--- config.mk ---
export PLATFORM = ihp-sg13g2
export DESIGN_NAME = fp_adder_ctrl
export DESIGN_NICKNAME = d
export VERILOG_FILES = /design/src/rtl/fp_adder_pkg.sv /design/src/rtl/fp_adder_ctrl_align.sv /design/src/rtl/fp_adder_ctrl.sv
export SDC_FILE = /design/constraint.sdc
export NUM_CORES = 1
export LEC_CHECK = 0
export ABC_AREA = 1
export BUFFER_PORTS_ARGS = -buffer_cell sg13g2_buf_4
export CAP_MARGIN = 20
export CELL_PAD_IN_SITES_DETAIL_PLACEMENT = 0
export CELL_PAD_IN_SITES_GLOBAL_PLACEMENT = 1
export CORE_ASPECT_RATIO = 1.2
export CORE_MARGIN = 20
export CORE_UTILIZATION = 49
export DETAILED_ROUTE_END_ITERATION = 6
export PLACE_DENSITY_LB_ADDON = 0.1
export SLEW_MARGIN = 40
export SYNTH_ARGS = -nofsm -noshare
export SYNTH_HDL_FRONTEND = slang
export SYNTH_SLANG_ARGS = --single-unit
--- constraint.sdc ---
create_clock -name clk -period 4.6 [get_ports clk]
set_clock_uncertainty 0.2 [all_clocks]
set_input_delay 1.38 -clock clk [delete_from_list [all_inputs] [get_ports clk]]
set_output_delay 1.38 -clock clk [all_outputs]
set_load 0.1 [all_outputs]
--- src/rtl/fp_adder_pkg.sv ---
// Shared state encoding and default-width constants for the fp_adder_ctrl slice.
// Optional feature macro: FP_ADD_SPECIAL_EN (adds the SPECIAL state for inf/NaN operands).
package fp_adder_pkg;

  localparam int EXP_W  = 8;
  localparam int FRAC_W = 23;

  localparam logic [31:0] QNAN = 32'h7FC0_0000;
  localparam logic [31:0] INF  = 32'h7F80_0000;

  typedef enum logic [2:0] {
    IDLE,
    ALIGN,
    ADD,
    NORM,
    DONE
`ifdef FP_ADD_SPECIAL_EN
    ,
    SPECIAL
`endif
  } fp_state_e;

endpackage

--- src/rtl/fp_adder_ctrl_align.sv ---
// fp_align_shift: saturating logarithmic right shifter for the smaller significand.
// Shift amounts of W or more return zero.
module fp_align_shift #(
  parameter int W   = 24,
  parameter int SHW = 8
) (
  input  logic [W-1:0]   data_i,
  input  logic [SHW-1:0] shamt_i,
  output logic [W-1:0]   data_o
);

  localparam int LOG = $clog2(W);

  logic [W-1:0] stage [LOG+1];

  assign stage[0] = data_i;

  genvar gi;
  generate
    for (gi = 0; gi < LOG; gi++) begin : g_stage
      if (gi < SHW) begin : g_used
        assign stage[gi+1] = shamt_i[gi] ? (stage[gi] >> (1 << gi)) : stage[gi];
      end else begin : g_pass
        assign stage[gi+1] = stage[gi];
      end
    end
  endgenerate

  assign data_o = (32'(shamt_i) >= W) ? '0 : stage[LOG];

endmodule

--- src/rtl/fp_adder_ctrl.sv ---
// Multi-cycle truncating floating-point adder: IDLE -> ALIGN -> ADD -> NORM -> DONE.
// Optional macro FP_ADD_SPECIAL_EN routes inf/NaN operands through a short SPECIAL path.
module fp_adder_ctrl
  import fp_adder_pkg::*;
#(
  parameter int FP_SIZE   = 1 + EXP_W + FRAC_W,
  parameter int FRAC_SIZE = FRAC_W
) (
  input  logic               clk,
  input  logic               rst_n,
  input  logic               in_valid,
  output logic               in_ready,
  input  logic [FP_SIZE-1:0] num_a,
  input  logic [FP_SIZE-1:0] num_b,
  output logic               out_valid,
  input  logic               out_ready,
  output logic [FP_SIZE-1:0] result,
  output logic               overflow,
  output logic               busy
);

  localparam int EW = FP_SIZE - FRAC_SIZE - 1;
  localparam int SW = FRAC_SIZE + 1;
  localparam logic [EW:0] EXP_MAX = {1'b0, {EW{1'b1}}};
  localparam logic [EW:0] EXP_ONE = {{EW{1'b0}}, 1'b1};

  fp_state_e state_q, state_d;

  logic [FP_SIZE-1:0] a_q, a_d, b_q, b_d;
  logic [FP_SIZE-1:0] result_q, result_d;
  logic               overflow_q, overflow_d;
  logic               sign_q, sign_d, sub_q, sub_d;
  logic [EW:0]        exp_q, exp_d;
  logic [SW-1:0]      sig_a_q, sig_a_d, sig_b_q, sig_b_d;
  logic [SW:0]        sum_q, sum_d;

  logic [EW-1:0] ea, eb, big_exp, small_exp, shamt;
  logic [SW-1:0] sa, sb, big_sig, small_sig, small_shifted;
  logic          a_ge_b, big_sign;
  logic [EW:0]   exp_inc, exp_dec;

  // Zero-exponent operands are flushed to zero: no hidden bit, no fraction.
  assign ea = a_q[FP_SIZE-2:FRAC_SIZE];
  assign eb = b_q[FP_SIZE-2:FRAC_SIZE];
  assign sa = (ea != '0) ? {1'b1, a_q[FRAC_SIZE-1:0]} : '0;
  assign sb = (eb != '0) ? {1'b1, b_q[FRAC_SIZE-1:0]} : '0;

  assign a_ge_b    = {ea, sa} >= {eb, sb};
  assign big_exp   = a_ge_b ? ea : eb;
  assign small_exp = a_ge_b ? eb : ea;
  assign big_sig   = a_ge_b ? sa : sb;
  assign small_sig = a_ge_b ? sb : sa;
  assign big_sign  = a_ge_b ? a_q[FP_SIZE-1] : b_q[FP_SIZE-1];
  assign shamt     = big_exp - small_exp;

  assign exp_inc = exp_q + 1'b1;
  assign exp_dec = exp_q - 1'b1;

  fp_align_shift #(
    .W   (SW),
    .SHW (EW)
  ) u_align_shift (
    .data_i  (small_sig),
    .shamt_i (shamt),
    .data_o  (small_shifted)
  );

  // Returns {overflow, packed}; an unnormalised significand can only survive at exponent 1.
  function automatic logic [FP_SIZE:0] pack(input logic s, input logic [EW:0] e,
                                            input logic [SW-1:0] m);
    logic [FP_SIZE:0] r;
    if (e >= EXP_MAX) begin
      r = {1'b1, s, {EW{1'b1}}, {FRAC_SIZE{1'b0}}};
    end else begin
      r = {1'b0, s, (m[SW-1] ? e[EW-1:0] : {EW{1'b0}}), m[FRAC_SIZE-1:0]};
    end
    return r;
  endfunction

`ifdef FP_ADD_SPECIAL_EN
  localparam logic [FP_SIZE-1:0] QNAN_V = {1'b0, {EW{1'b1}}, 1'b1, {(FRAC_SIZE-1){1'b0}}};

  logic               in_special, a_nan, b_nan, a_inf, b_inf;
  logic [FP_SIZE-1:0] special_res;

  assign in_special = (&num_a[FP_SIZE-2:FRAC_SIZE]) || (&num_b[FP_SIZE-2:FRAC_SIZE]);
  assign a_nan = (&ea) && (a_q[FRAC_SIZE-1:0] != '0);
  assign b_nan = (&eb) && (b_q[FRAC_SIZE-1:0] != '0);
  assign a_inf = (&ea) && (a_q[FRAC_SIZE-1:0] == '0);
  assign b_inf = (&eb) && (b_q[FRAC_SIZE-1:0] == '0);
  assign special_res = (a_nan || b_nan || (a_inf && b_inf && (a_q[FP_SIZE-1] != b_q[FP_SIZE-1])))
                     ? QNAN_V : (a_inf ? a_q : b_q);
`endif

  always_comb begin
    state_d    = state_q;
    a_d        = a_q;
    b_d        = b_q;
    sign_d     = sign_q;
    sub_d      = sub_q;
    exp_d      = exp_q;
    sig_a_d    = sig_a_q;
    sig_b_d    = sig_b_q;
    sum_d      = sum_q;
    result_d   = result_q;
    overflow_d = overflow_q;
    case (state_q)
      IDLE: begin
        if (in_valid) begin
          a_d     = num_a;
          b_d     = num_b;
          state_d = ALIGN;
`ifdef FP_ADD_SPECIAL_EN
          if (in_special) state_d = SPECIAL;
`endif
        end
      end
      ALIGN: begin
        sign_d  = big_sign;
        sub_d   = a_q[FP_SIZE-1] ^ b_q[FP_SIZE-1];
        exp_d   = {1'b0, big_exp};
        sig_a_d = big_sig;
        sig_b_d = small_shifted;
        state_d = ADD;
      end
      ADD: begin
        sum_d   = sub_q ? ({1'b0, sig_a_q} - {1'b0, sig_b_q})
                        : ({1'b0, sig_a_q} + {1'b0, sig_b_q});
        state_d = NORM;
      end
      NORM: begin
        state_d = DONE;
        if (sum_q == '0) begin
          result_d   = '0;
          overflow_d = 1'b0;
        end else if (sum_q[SW]) begin
          sum_d                  = sum_q >> 1;
          exp_d                  = exp_inc;
          {overflow_d, result_d} = pack(sign_q, exp_inc, sum_q[SW:1]);
        end else if (sum_q[SW-1] || (exp_q == EXP_ONE)) begin
          {overflow_d, result_d} = pack(sign_q, exp_q, sum_q[SW-1:0]);
        end else begin
          sum_d   = sum_q << 1;
          exp_d   = exp_dec;
          state_d = NORM;
        end
      end
      DONE: begin
        if (out_ready) state_d = IDLE;
      end
`ifdef FP_ADD_SPECIAL_EN
      SPECIAL: begin
        result_d   = special_res;
        overflow_d = 1'b0;
        state_d    = DONE;
      end
`endif
      default: state_d = IDLE;
    endcase
  end

  always_ff @(posedge clk or negedge rst_n) begin
    if (!rst_n) begin
      state_q    <= IDLE;
      a_q        <= '0;
      b_q        <= '0;
      sign_q     <= 1'b0;
      sub_q      <= 1'b0;
      exp_q      <= '0;
      sig_a_q    <= '0;
      sig_b_q    <= '0;
      sum_q      <= '0;
      result_q   <= '0;
      overflow_q <= 1'b0;
    end else begin
      state_q    <= state_d;
      a_q        <= a_d;
      b_q        <= b_d;
      sign_q     <= sign_d;
      sub_q      <= sub_d;
      exp_q      <= exp_d;
      sig_a_q    <= sig_a_d;
      sig_b_q    <= sig_b_d;
      sum_q      <= sum_d;
      result_q   <= result_d;
      overflow_q <= overflow_d;
    end
  end

  assign in_ready  = (state_q == IDLE);
  assign busy      = (state_q != IDLE);
  assign out_valid = (state_q == DONE);
  assign result    = result_q;
  assign overflow  = overflow_q;

endmodule

**Word-level counts from Yosys, hierarchy flattened**

Cells that the tools add are included.

- Output and inout bits: 36
- Word-level logic and storage cells: 83
- Flip-flop bits (word level): 184
- Input port bits: 68

- Equal/unequal tests: 9
- Bitwise operators: 1
- Reduce and logical (&&, ||, !) cells: 15
- Order comparisons: 4
- Multiplexer cells: 37
- Add/subtract/negate cells: 5

Operators with widths:

| cell | number |
|---|---|
| 24-bit two-way mux | 10 |
| 25-bit two-way mux | 4 |
| 32-bit two-way mux | 3 |
| 33-bit two-way mux | 2 |
| 25-bit one-hot mux with 2 select lines | 1 |
| 32-bit greater-or-equal comparator | 1 |
| 9-bit two-way mux | 3 |
| 24-bit by 24-bit adder with 25-bit output | 1 |
| 25-bit logical NOT | 1 |
| 24-bit by 24-bit subtractor with 25-bit output | 1 |
| 8-bit two-way mux | 3 |
| 9-bit by 8-bit greater-or-equal comparator with 1-bit output (second input constant) | 2 |
| 9-bit one-hot mux with 2 select lines | 1 |
| 8-bit nonzero test | 2 |
| 3-bit two-way mux | 5 |
| 3-bit one-hot mux with 5 select lines | 1 |
| 9-bit by 1-bit adder with 9-bit output (second input constant) | 1 |
| 9-bit by 1-bit equality test with 1-bit output (second input constant) | 1 |
| 9-bit by 1-bit subtractor with 9-bit output (second input constant) | 1 |
| 8-bit by 5-bit greater-or-equal comparator with 1-bit output (second input constant) | 1 |
| 2-bit AND reduction | 4 |
| 8-bit subtractor | 1 |
| 3-bit by 2-bit equality test with 1-bit output (second input constant) | 2 |
| 3-bit AND reduction | 2 |
| 11 further kinds | 17 |

**Depth between registers and ports, before layout**

Gate-level depths: netlist (run 1).

- Depth in word-level cells: 11
- Gate-level depth with buffers: 37
- Depth with buffers taken out: 36

**By module**

Synthesis (run 1) repeated with hierarchy kept, for this count alone.

- Cells, all modules: 1765
- Area total of the unflattened synthesis: 22861.2 um^2

Modules (own cells, without submodules):

| module | times used | cells an instance | area an instance (um^2) | seq. area each (um^2) |
|---|---|---|---|---|
| fp_adder_ctrl | 1 | 1486 | 20295.6 | 9013.9 |
| fp_align_shift | 1 | 279 | 2565.6 | 0.0 |

**Worst setup path after synthesis (run 1)**

No wires, ideal clock.

- Kind: reg2out
- Start: register state_q[2]
- End: output busy
- Required time: 3.020 ns
- Setup slack: 1.428 ns
- Path buffers: 0
- Arrival time: 1.592 ns
- Cell stages (with the launch flop): 5
- Path through: dfrbpq_1 > nor2_1 > inv_1 > nor2_1 > inv_1

- Cells in the longest elaborated chain, start to end: 1

RTL lines:

| what | line | source |
|---|---|---|
| from (decl) | fp_adder_ctrl.sv:27 | `fp_state_e state_q, state_d;` |
| from (signal assigned) | fp_adder_ctrl.sv:176 | `state_q <= state_d;` |
| 3-bit nonzero test | fp_adder_ctrl.sv:191 | `assign busy = (state_q != IDLE);` |
| to (decl) | fp_adder_ctrl.sv:19 | `output logic busy` |

Every way passes these cells.

**Worst setup path after layout (run 1)**

- Start: register b_q[30]
- End: register sig_b_q[11]

- Cells in the longest elaborated chain, start to end: 11
- Elaborated cells on any way between the ends: 14
- Those cells by class: add/sub: 1; order compare: 2; mux: 10; reduce/logical: 1

RTL lines:

| what | line | source |
|---|---|---|
| from (decl) | fp_adder_ctrl.sv:29 | `logic [FP_SIZE-1:0] a_q, a_d, b_q, b_d;` |
| from (signal assigned) | fp_adder_ctrl.sv:166 | `b_q <= '0;` |
| from (signal assigned) | fp_adder_ctrl.sv:178 | `b_q <= b_d;` |
| 8-bit nonzero test | fp_adder_ctrl.sv:46 | `assign sb = (eb != '0) ? {1'b1, b_q[FRAC_SIZE-1:0]} : '0;` |
| 24-bit two-way mux | fp_adder_ctrl.sv:46 |  |
| 32-bit greater-or-equal comparator | fp_adder_ctrl.sv:48 | `assign a_ge_b = {ea, sa} >= {eb, sb};` |
| 8-bit two-way mux, on equally long branches | fp_adder_ctrl.sv:49, fp_adder_ctrl.sv:50 |  |
| 8-bit subtractor | fp_adder_ctrl.sv:54 | `assign shamt = big_exp - small_exp;` |
| 24-bit two-way mux (5 in a row) | fp_adder_ctrl_align.sv:22 | `assign stage[gi+1] = shamt_i[gi] ? (stage[gi] >> (1 << gi)) : stage[gi];` |
| 24-bit two-way mux * | fp_adder_ctrl_align.sv:29 | `assign data_o = (32'(shamt_i) >= W) ? '0 : stage[LOG];` |
| to (signal assigned) | fp_adder_ctrl.sv:183 | `sig_b_q <= sig_b_d;` |
| to (decl) | fp_adder_ctrl.sv:34 | `logic [SW-1:0] sig_a_q, sig_a_d, sig_b_q, sig_b_d;` |

Every way passes the cells marked *; elsewhere a longest branch is shown, timed or not.
A chain may end at the register's enable or synchronous reset.

==> results.md, run 1 <==
- Hold Path Sink: result[21]
- Worst hold stages: 2
- CP Max Fanout: 8
- Final setup viols: 0
- Hold crit path type: reg2reg
- First-pass GRT wire length: between 70,000 and 80,000 um
- Area Overhead vs Synth: 14.3%
- Detailed placement HPWL: approximately 38,000 um
- Delay-heaviest family, CP: simple AND/OR/NAND/NOR gates
- Hold Vio Cnt, Final: 0
- R2R Setup Slk: about 670 ps
- All-Layer GR Usage: a little under a tenth
- Reg2Reg Depth: 29
- WP data arrival: between 3000 and 4000 ps
- Final worst-path cycle share: 85.4%
- Synth top area cells: dfrbpq_1 40%, nand2_1 10%, o21ai_1 9.2%
- Main synth FF type: dfrbpq_1
- Vias in the first global route: around 12,000
- Die Area: around 65,000 sq um
- Depth of the CTS H-tree: 5
- Syn nets: between 1,500 and 2,000
- Critical path's most frequent cell: nand2_1
- Root buffer cell: buf_8
- Later-pin clock latency in the skew report: roughly 370 ps
- Worst reg2reg path endpoint: sig_b_q[11]
- Via/cell ratio: 6.11
- Post-synth top area cell: dfrbpq_1
- Post-Route Setup TNS: 0 ps
- CTS tree: done
- Clock Tree Buf Depth: 3
- Critical path class: reg2reg
- Relative slew slack: between 80 and 90%
- CP endpoint kind: register
- Via count: around 12,000
- Max-fanout violation count: 1
- Crit path max-delay cell type: nand4_1
- Core area: ~45,000 sq um
- DIE HEIGHT: approximately 270 um
- Post-synthesis sequential element count: roughly 180
- Average wire per standard cell: about 24 um
- Final wirelength: roughly 47,000 um
- Hold Crit Start: result[21]
- Post-CTS setup buffers: 0
- Setup WS pre-CTS: 732 ps
- Initial antenna violation count: 0
- RSZ-0062 raised after global routing: no
- DRC violation count after routing: 0
- WP data required: about 4700 ps
- Post-CTS Resized: 0
- Slew of the pin with the lowest slew margin: slightly above 400 ps
- Routability cong.: about 0.5
- Detailed Routing Iterations Pass 1: 5
- Largest net degree at the start of global routing: 17
- Unique cell type count in the Yosys netlist: 36
- Fraction of layout cells with a size suffix above 1: between 10% and 20%
- Placement row count: 61
- Num Clock Sinks: between 150 and 200
- Tapcells: 0
- CTS Hold Buffers Added: 0
- Worst setup margin: roughly 670 ps
- PortBufs: between 100 and 150
- Syn_area_per_cell: roughly 13 sq um
- Starting Density: about 50%
- Post-DP Area: 24,200 sq um
- Max Cap Violations: 0
- Most frequent cell after synthesis: nand2_1
- Top cells by count, synth: 313 x nand2_1, 228 x o21ai_1, 208 x inv_1, 184 x dfrbpq_1, 153 x nor2_1
- Die outline width: approximately 240 um
- Status: complete, but fails checks
- RR Startpoint: b_q[30]
- Slew Viols, Final: 0
- CTS Buf Count: between 40 and 50
- Post-synth top area share: 40.1%
- Min Hold Slack: ~87 ps
- F_max: approximately 0.25 GHz
- CP peak stage delay: 350 ps
- Gr ovfl total: 0
- Buf/Inv on CP: 9
- Antenna Nets Post-Route: 0
- Post-route cell area: around 26,000 sq um
- Final min period: between 3000 and 4000 ps
- Post-synthesis sequential area ratio: between 40% and 50%
- Gate Count Post-Synth: around 1,700
- Top Ports: 104
- Yosys warns: 1
- 1st-iter DRT viols: 651
- Clk slew on worst S/H paths: roughly 30 ps
- CP startpoint kind: register
- # diodes: 0
- Mapped Area: 22,500 sq um
- Violated checks: max-fanout violations
- Layout Nets: approximately 2,000
## worst max path at each step
stage	from	cells after the start	slack [ps]	end
CTS	b_q[30]	28	720	sig_b_q[4]
finish	b_q[30]	29	670	sig_b_q[11]
global route	b_q[25]	28	260	sig_b_q[4]
detailed placement	b_q[30]	27	730	sig_b_q[11]
global placement	b_q[25]	27	820	sig_b_q[11]
floorplan	state_q[2]	4	1430	busy
## cell families (layout without fill, tap and decap cells)
family | after synthesis | count (layout) | share of synthesized area [%]
mux | 43 | 43 | 3.47
simple gates | 699 | 699 | 25.3
compound gates | 449 | 449 | 18.8
flops | 184 | 184 | 40.1
xor+xnor | 45 | 45 | 2.90
buf+inv | 317 | 526 | 9.40
## state kept, by name (all words and copies together) (netlist names)
| name | count |
|---|---|
| a_q | 32 |
| b_q | 32 |
| result | 32 |
| sum_q | 25 |
| sig_a_q | 24 |
| sig_b_q | 24 |
| exp_q | 9 |
| state_q | 3 |
| overflow | 1 |
| sign_q | 1 |
| sub_q | 1 |
## area by class of cell
| class | count | area (sq um) |
|---|---|---|
| clock buffers | 49 | 1500 |
| clock inverters | 8 | 43.5 |
| fillers | 2621 | 19300 |
| inverters | 214 | 1180 |
| multi-input cells | 1236 | 11400 |
| flip-flops and latches | 184 | 9010 |
| repair buffers | 255 | 2600 |
## worst register-to-register path, delay by kind of cell, from the launching register on
family	cells	stage delay, ps
buffers and inverters	9	1330
AND/OR/NAND/NOR	16	1620
flip-flops	1	220
AO/OA/AOI/OAI	3	220
XOR/XNOR	1	220
## metrics by stage
stage,util [%],cells
final,57.1,1946
after floorplan,-,1737
after global routing,57.1,1946
after CTS,57.1,1946
after detailed placement,53.6,1889
after global placement,53.6,1889
## routing by layer
metal   part of all wire (%)  track usage, %  up-vias  routed length, um
Metal5                     0               0        -                  0
Metal3                    41            14.3      328              19500
Metal2                    54            24.8     5311              25500
Metal1                     -               -     6255                  -
Metal4                   4.3           0.239        0               2030
## placed cells by master, fill, tap and decap left out, drive strengths merged, types with 43 or more instances in the layout
| cell | synthesis | layout |
|---|---|---|
| nand2 | 336 | 336 |
| buf | 102 | 304 |
| o21ai | 228 | 228 |
| inv | 214 | 222 |
| dfrbpq | 184 | 184 |
| nor2 | 159 | 159 |
| a21oi | 152 | 152 |
| nand3 | 82 | 82 |
| a22oi | 60 | 60 |
| mux2 | 43 | 43 |
Power of run 1 is not shown: default switching activity piles up to over one toggle a cycle in this logic, so the estimate is an artifact.
==> inputs of run 2 (changes only) <==
--- a/config.mk
+++ b/config.mk
@@ -10,11 +10,12 @@
 export CAP_MARGIN = 20
 export CELL_PAD_IN_SITES_DETAIL_PLACEMENT = 0
 export CELL_PAD_IN_SITES_GLOBAL_PLACEMENT = 1
-export CORE_ASPECT_RATIO = 1.2
+export CORE_ASPECT_RATIO = 1.25
 export CORE_MARGIN = 20
 export CORE_UTILIZATION = 49
 export DETAILED_ROUTE_END_ITERATION = 6
 export PLACE_DENSITY_LB_ADDON = 0.1
+export SETUP_SLACK_MARGIN = 0.3
 export SLEW_MARGIN = 40
 export SYNTH_ARGS = -nofsm -noshare
 export SYNTH_HDL_FRONTEND = slang
==> run 2 against run 1 <==
  * The flow still finishes with violations (max-fanout violations)
  * Global-route usage about the same
  * Final cell count unchanged
  * Utilization increased by 0.35 points
  * Via count decreased by 1.4%
  * Worst hold slack improved by 0.79 ps
  * Clock-buffer cell count unchanged
==> results.md, run 2 (synthesis results as in run 1) <==
- Post-CTS setup buffers: 0
- Worst hold stages: 2
- CP peak stage delay: roughly 200 ps
- Gr ovfl total: 0
- First-pass GRT wire length: 73,600 um
- Reg2Reg Depth: 31
- Clk slew on worst S/H paths: 30 ps
- Post-CTS Resized: 0
- Violated checks: max-fanout violations
- Hold Crit Start: b_q[10]
- CTS tree: done
- Vias in the first global route: between 10,000 and 15,000
- Largest net degree at the start of global routing: 17
- Die outline width: 232 um
- Routability cong.: ~0.53
- Fin util: between 50 and 60%
- # diodes: 0
- Placement row count: 62
- # fillers: approximately 2,600
- All-Layer GR Usage: a little under a tenth
- Antenna Nets Post-Route: 0
- Worst reg2reg path endpoint: sig_b_q[2]
- DRC violation count after routing: 0
- Final worst-path cycle share: approximately 84%
- Slew Viols, Final: 0
- Crit path max-delay cell type: dfrbpq_1
- WP data required: about 4600 ps
- Final min period: approximately 3900 ps
- RSZ-0062 raised after global routing: no
- Core area: 44,800 sq um
- Final setup viols: 0
- Depth of the CTS H-tree: 5
- Hold Vio Cnt, Final: 0
- Top Ports: 104
- Num Clock Sinks: about 180
- Crit path launch: a_q[23]
- Commonest non-fill, non-tap cell in the layout: nand2_1
- CP startpoint kind: register
- Via/cell ratio: about 6
- DIE HEIGHT: 280 um
- Final wirelength: 46,500 um
- Final non-filler cell total: 1,946
- RR Startpoint: a_q[23]
- F_max: 0.259 GHz
- Detailed Routing Iterations Pass 1: 4
- 1st-iter DRT viols: between 600 and 700
- CTS Buf Count: 49
- Commonest non-fill, non-tap cells in the layout: 313 x nand2_1, 228 x o21ai_1, 216 x inv_1
- Root buffer cell: buf_8
- Hold crit path type: reg2reg
- Status: complete, but fails checks
- R2R Setup Slk: approximately 740 ps
- Later-pin clock latency in the skew report: ~380 ps
- Max-fanout violation count: 1
- Layout Nets: around 2,000
- Critical path's most frequent cell: nand2_1
- Post-Route Setup TNS: 0 ps
- Critical path class: reg2reg
- CP Max Fanout: 8
- Starting Density: between 50% and 60%
- WP data arrival: about 3900 ps
- CP endpoint kind: register
- Die Area: 64,800 sq um
- Max Cap Violations: 0
- Initial antenna violation count: 0
- Area Overhead vs Synth: 14.3%
- Detailed placement HPWL: between 30,000 and 40,000 um
- Slew of the pin with the lowest slew margin: 492 ps
- Fraction of layout cells with a size suffix above 1: between 10% and 20%
- Clock Tree Buf Depth: 3
- Tapcells: 0
- Via count: approximately 12,000
- PortBufs: just over 100
- CTS Hold Buffers Added: 0
- Average wire per standard cell: 23.9 um
- Placed cells: ~1,900
- Hold Path Sink: b_q[10]
- Relative slew slack: around 80%
## run 2: worst max-delay path: cells and delay by family (launching register included)
| kind | cells | cell delay, ps |
|---|---|---|
| buffers and inverters | 9 | 1220 |
| flip-flops | 1 | 200 |
| AO/OA/AOI/OAI | 5 | 510 |
| AND/OR/NAND/NOR | 17 | 1590 |
## run 2: final cells by class
| type | instances | area, sq um | area share [%] |
|---|---|---|---|
| Clock inverter | 8 | 43.5 | 0.169 |
| Sequential cell | 184 | 9010 | 35.1 |
| Inverter | 214 | 1180 | 4.60 |
| Clock buffer | 49 | 1500 | 5.85 |
| Timing Repair Buffer | 255 | 2600 | 10.1 |
| Multi-Input combinational cell | 1236 | 11400 | 44.2 |
## run 2: worst max path at each step
| stage | slack (ps) | to | cells after the start |
|---|---|---|---|
| after floorplan | 1430 | busy | 4 |
| after global placement | 870 | sig_b_q[3] | 32 |
| after detailed placement | 780 | sig_b_q[2] | 31 |
| after CTS | 770 | sig_b_q[2] | 31 |
| after global routing | 390 | sig_b_q[2] | 29 |
| final | 740 | sig_b_q[2] | 31 |
## run 2: per-stage QoR
| step | instance area (sq um) | hold WS [ps] | worst slack [ps] |
|---|---|---|---|
| 2_1_floorplan | 22500 | 67.4 | 1430 |
| 3_3_place_gp | 24200 | 82.4 | 875 |
| 3_5_place_dp | 24200 | 84.9 | 782 |
| 4_1_cts | 25700 | 92.5 | 768 |
| 5_1_grt | 25700 | 110 | 391 |
| 6_report | 25700 | 87.5 | 743 |
## run 2: metal layers
| layer | track usage [%] | routed length (um) | share of wire, % | vias up |
|---|---|---|---|---|
| Metal5 | 0 | 0 | 0 | - |
| Metal4 | 0.0342 | 1540 | 3.3 | 0 |
| Metal1 | - | - | - | 6250 |
| Metal2 | 25.2 | 25600 | 55 | 5242 |
| Metal3 | 14.4 | 19400 | 42 | 231 |
Power of run 2 is left out for the same reason.
==> inputs of run 3 (changes only) <==
--- a/config.mk
+++ b/config.mk
@@ -12,7 +12,7 @@
 export CELL_PAD_IN_SITES_GLOBAL_PLACEMENT = 1
 export CORE_ASPECT_RATIO = 1.25
 export CORE_MARGIN = 20
-export CORE_UTILIZATION = 49
+export CORE_UTILIZATION = 43
 export DETAILED_ROUTE_END_ITERATION = 6
 export PLACE_DENSITY_LB_ADDON = 0.1
 export SETUP_SLACK_MARGIN = 0.3
==> constraint.sdc (replaced) <==
create_clock -name clk -period 3.23 [get_ports clk]
set_clock_uncertainty 0.2 [all_clocks]
set_input_delay 0.969 -clock clk [delete_from_list [all_inputs] [get_ports clk]]
set_output_delay 0.969 -clock clk [all_outputs]
set_load 0.1 [all_outputs]
==> run 3 against run 2 <==
  * The run ends with max-fanout violations, negative setup slack unresolved
  * Sequential share of layout area decreased by 3.8 points
  * Utilization decreased by 0.65 points
  * Register-to-register slack got worse by 930 ps
  * Fmax increased by 13%
  * Worst hold slack got worse by 3.1 ps
  * Sequential cell count unchanged
  * Final cell count increased by 14%
==> results.md, run 3 (synthesis results as in run 1) <==
- Fraction of layout cells with a size suffix above 1: between 15 and 20%
- Final setup viols: 2
- WP data required: between 3000 and 4000 ps
- Via/cell ratio: approximately 5.8
- PortBufs: a little over 100
- Status: complete, but fails checks
- Depth of the CTS H-tree: 5
- Routability cong.: about 0.51
- Top Ports: approximately 100
- Final non-filler cell total: between 2,000 and 2,500
- Die outline width: 245 um
- Clk slew on worst S/H paths: around 30 ps
- First-pass GRT wire length: between 80,000 and 90,000 um
- Clock Tree Buf Depth: 3
- DRC violation count after routing: 0
- GRT busiest layer: Metal2
- CP startpoint kind: register
- RSZ-0062 raised after global routing: yes
- Detailed Routing Iterations Pass 1: 5
- Slew of the pin with the lowest slew margin: roughly 560 ps
- Final worst-path cycle share: 106%
- Max Cap Violations: 0
- Post-route cell area: 28,900 sq um
- Gr ovfl total: 0
- Final wirelength: 52,600 um
- F_max: 0.293 GHz
- Via count: ~13,000
- Violated checks: max-fanout violations, negative setup slack
- 1st-iter DRT viols: roughly 700
- Relative slew slack: 77.6%
- Post-DP Area: ~25,000 sq um
- Tapcells: 0
- Grt Metal3 use: 14.0%
- Initial antenna violation count: 0
- Num Clock Sinks: about 180
- # diodes: 0
- Slew Viols, Final: 0
- Largest net degree at the start of global routing: 17
- Commonest non-fill, non-tap cell in the layout: buf_1
- Critical path class: reg2reg
- Fin util: a little under three fifths
- Max-fanout violation count: 1
- Hold crit path type: reg2reg
- Antenna Nets Post-Route: 0
- Detailed placement HPWL: 40,800 um
- Commonest non-fill, non-tap cells in the layout: 335 x buf_1, 260 x nand2_1, 228 x o21ai_1
- CP peak stage delay: approximately 190 ps
- Critical path's most frequent cell: buf_1
- Placement row count: 66
- Starting Density: 44.2%
- Die Area: between 70,000 and 80,000 sq um
- Post-Route Setup TNS: -331 ps
- WP data arrival: roughly 3500 ps
- Worst setup margin: -187 ps
- Final min period: approximately 3400 ps
- Vias in the first global route: roughly 13,000
- CTS Buf Count: 49
- Hold Vio Cnt, Final: 0
- Core area: 50,900 sq um
- CTS tree: done
- Layout Nets: 2,281
- CP endpoint kind: register
- Root buffer cell: buf_8
- Metal4 usage: less than 1%
- Metal2 Track Usage GR: between 20% and 30%
- Later-pin clock latency in the skew report: 380 ps
- Area Overhead vs Synth: 28.4%
- Crit path max-delay cell type: dfrbpq_1
- All-Layer GR Usage: under 10%
- CP Max Fanout: 3
- DIE HEIGHT: between 200 and 300 um
- Placed cells: about 2,000
- Average wire per standard cell: ~24 um
[run 3: worst max-delay path, delay by kind of cell, from the launching register on]
kind | cells | cell delay, ps
flip-flops | 1 | 190
buffers and inverters | 33 | 2300
AO/OA/AOI/OAI | 4 | 340
AND/OR/NAND/NOR | 3 | 190
XOR/XNOR | 1 | 100
[run 3: stage by stage]
stage,setup WS [ps],hold slack (ps)
after floorplan,469,67.4
after global placement,-15.8,81.3
after detailed placement,-67.6,83.6
after CTS,123,91.2
after global routing,-412,102
final,-187,84.4
[run 3: worst paths after layout]
| path | depth (start not counted) | slack (ps) | end | start |
|---|---|---|---|---|
| setup / recovery | 41 | -190 | sum_q[2] | sig_b_q[0] |
| hold / removal | 2 | 80 | sig_b_q[23] | sig_b_q[23] |
| setup reg to reg | 41 | -190 | sum_q[2] | sig_b_q[0] |
| hold reg to reg | 2 | 80 | sig_b_q[23] | sig_b_q[23] |
| max in group asynchronous | 4 | 1510 | sum_q[23] | rst_n |
| min in group asynchronous | 1 | 640 | b_q[15] | rst_n |
[run 3: cell type report]
cell class	instances	area (sq um)
fill	2971	22000
multi-input combinational	1236	11700
sequential	184	9020
timing repair buffer	528	5390
clock buffer	49	1500
inverter	214	1210
clock inverter	8	43.5
[run 3: routing by layer]
| metal | wire length (um) | vias up |
|---|---|---|
| Metal2 | 28600 | 5693 |
| Metal1 | - | 6819 |
| Metal3 | 21100 | 355 |
| Metal5 | 0 | - |
| Metal4 | 2950 | 2 |
[run 3: timing repair]
item / 4_1_cts / 5_1_grt
setup endpoints to repair: 43 / 51
setup buffers: 127 / 34
pin swaps: 64 / 66
hold endpoints to repair: 0 / 0
hold buffers: 0 / 0
gates resized for setup: 85 / 109
Power of run 3 is left out for the same reason.
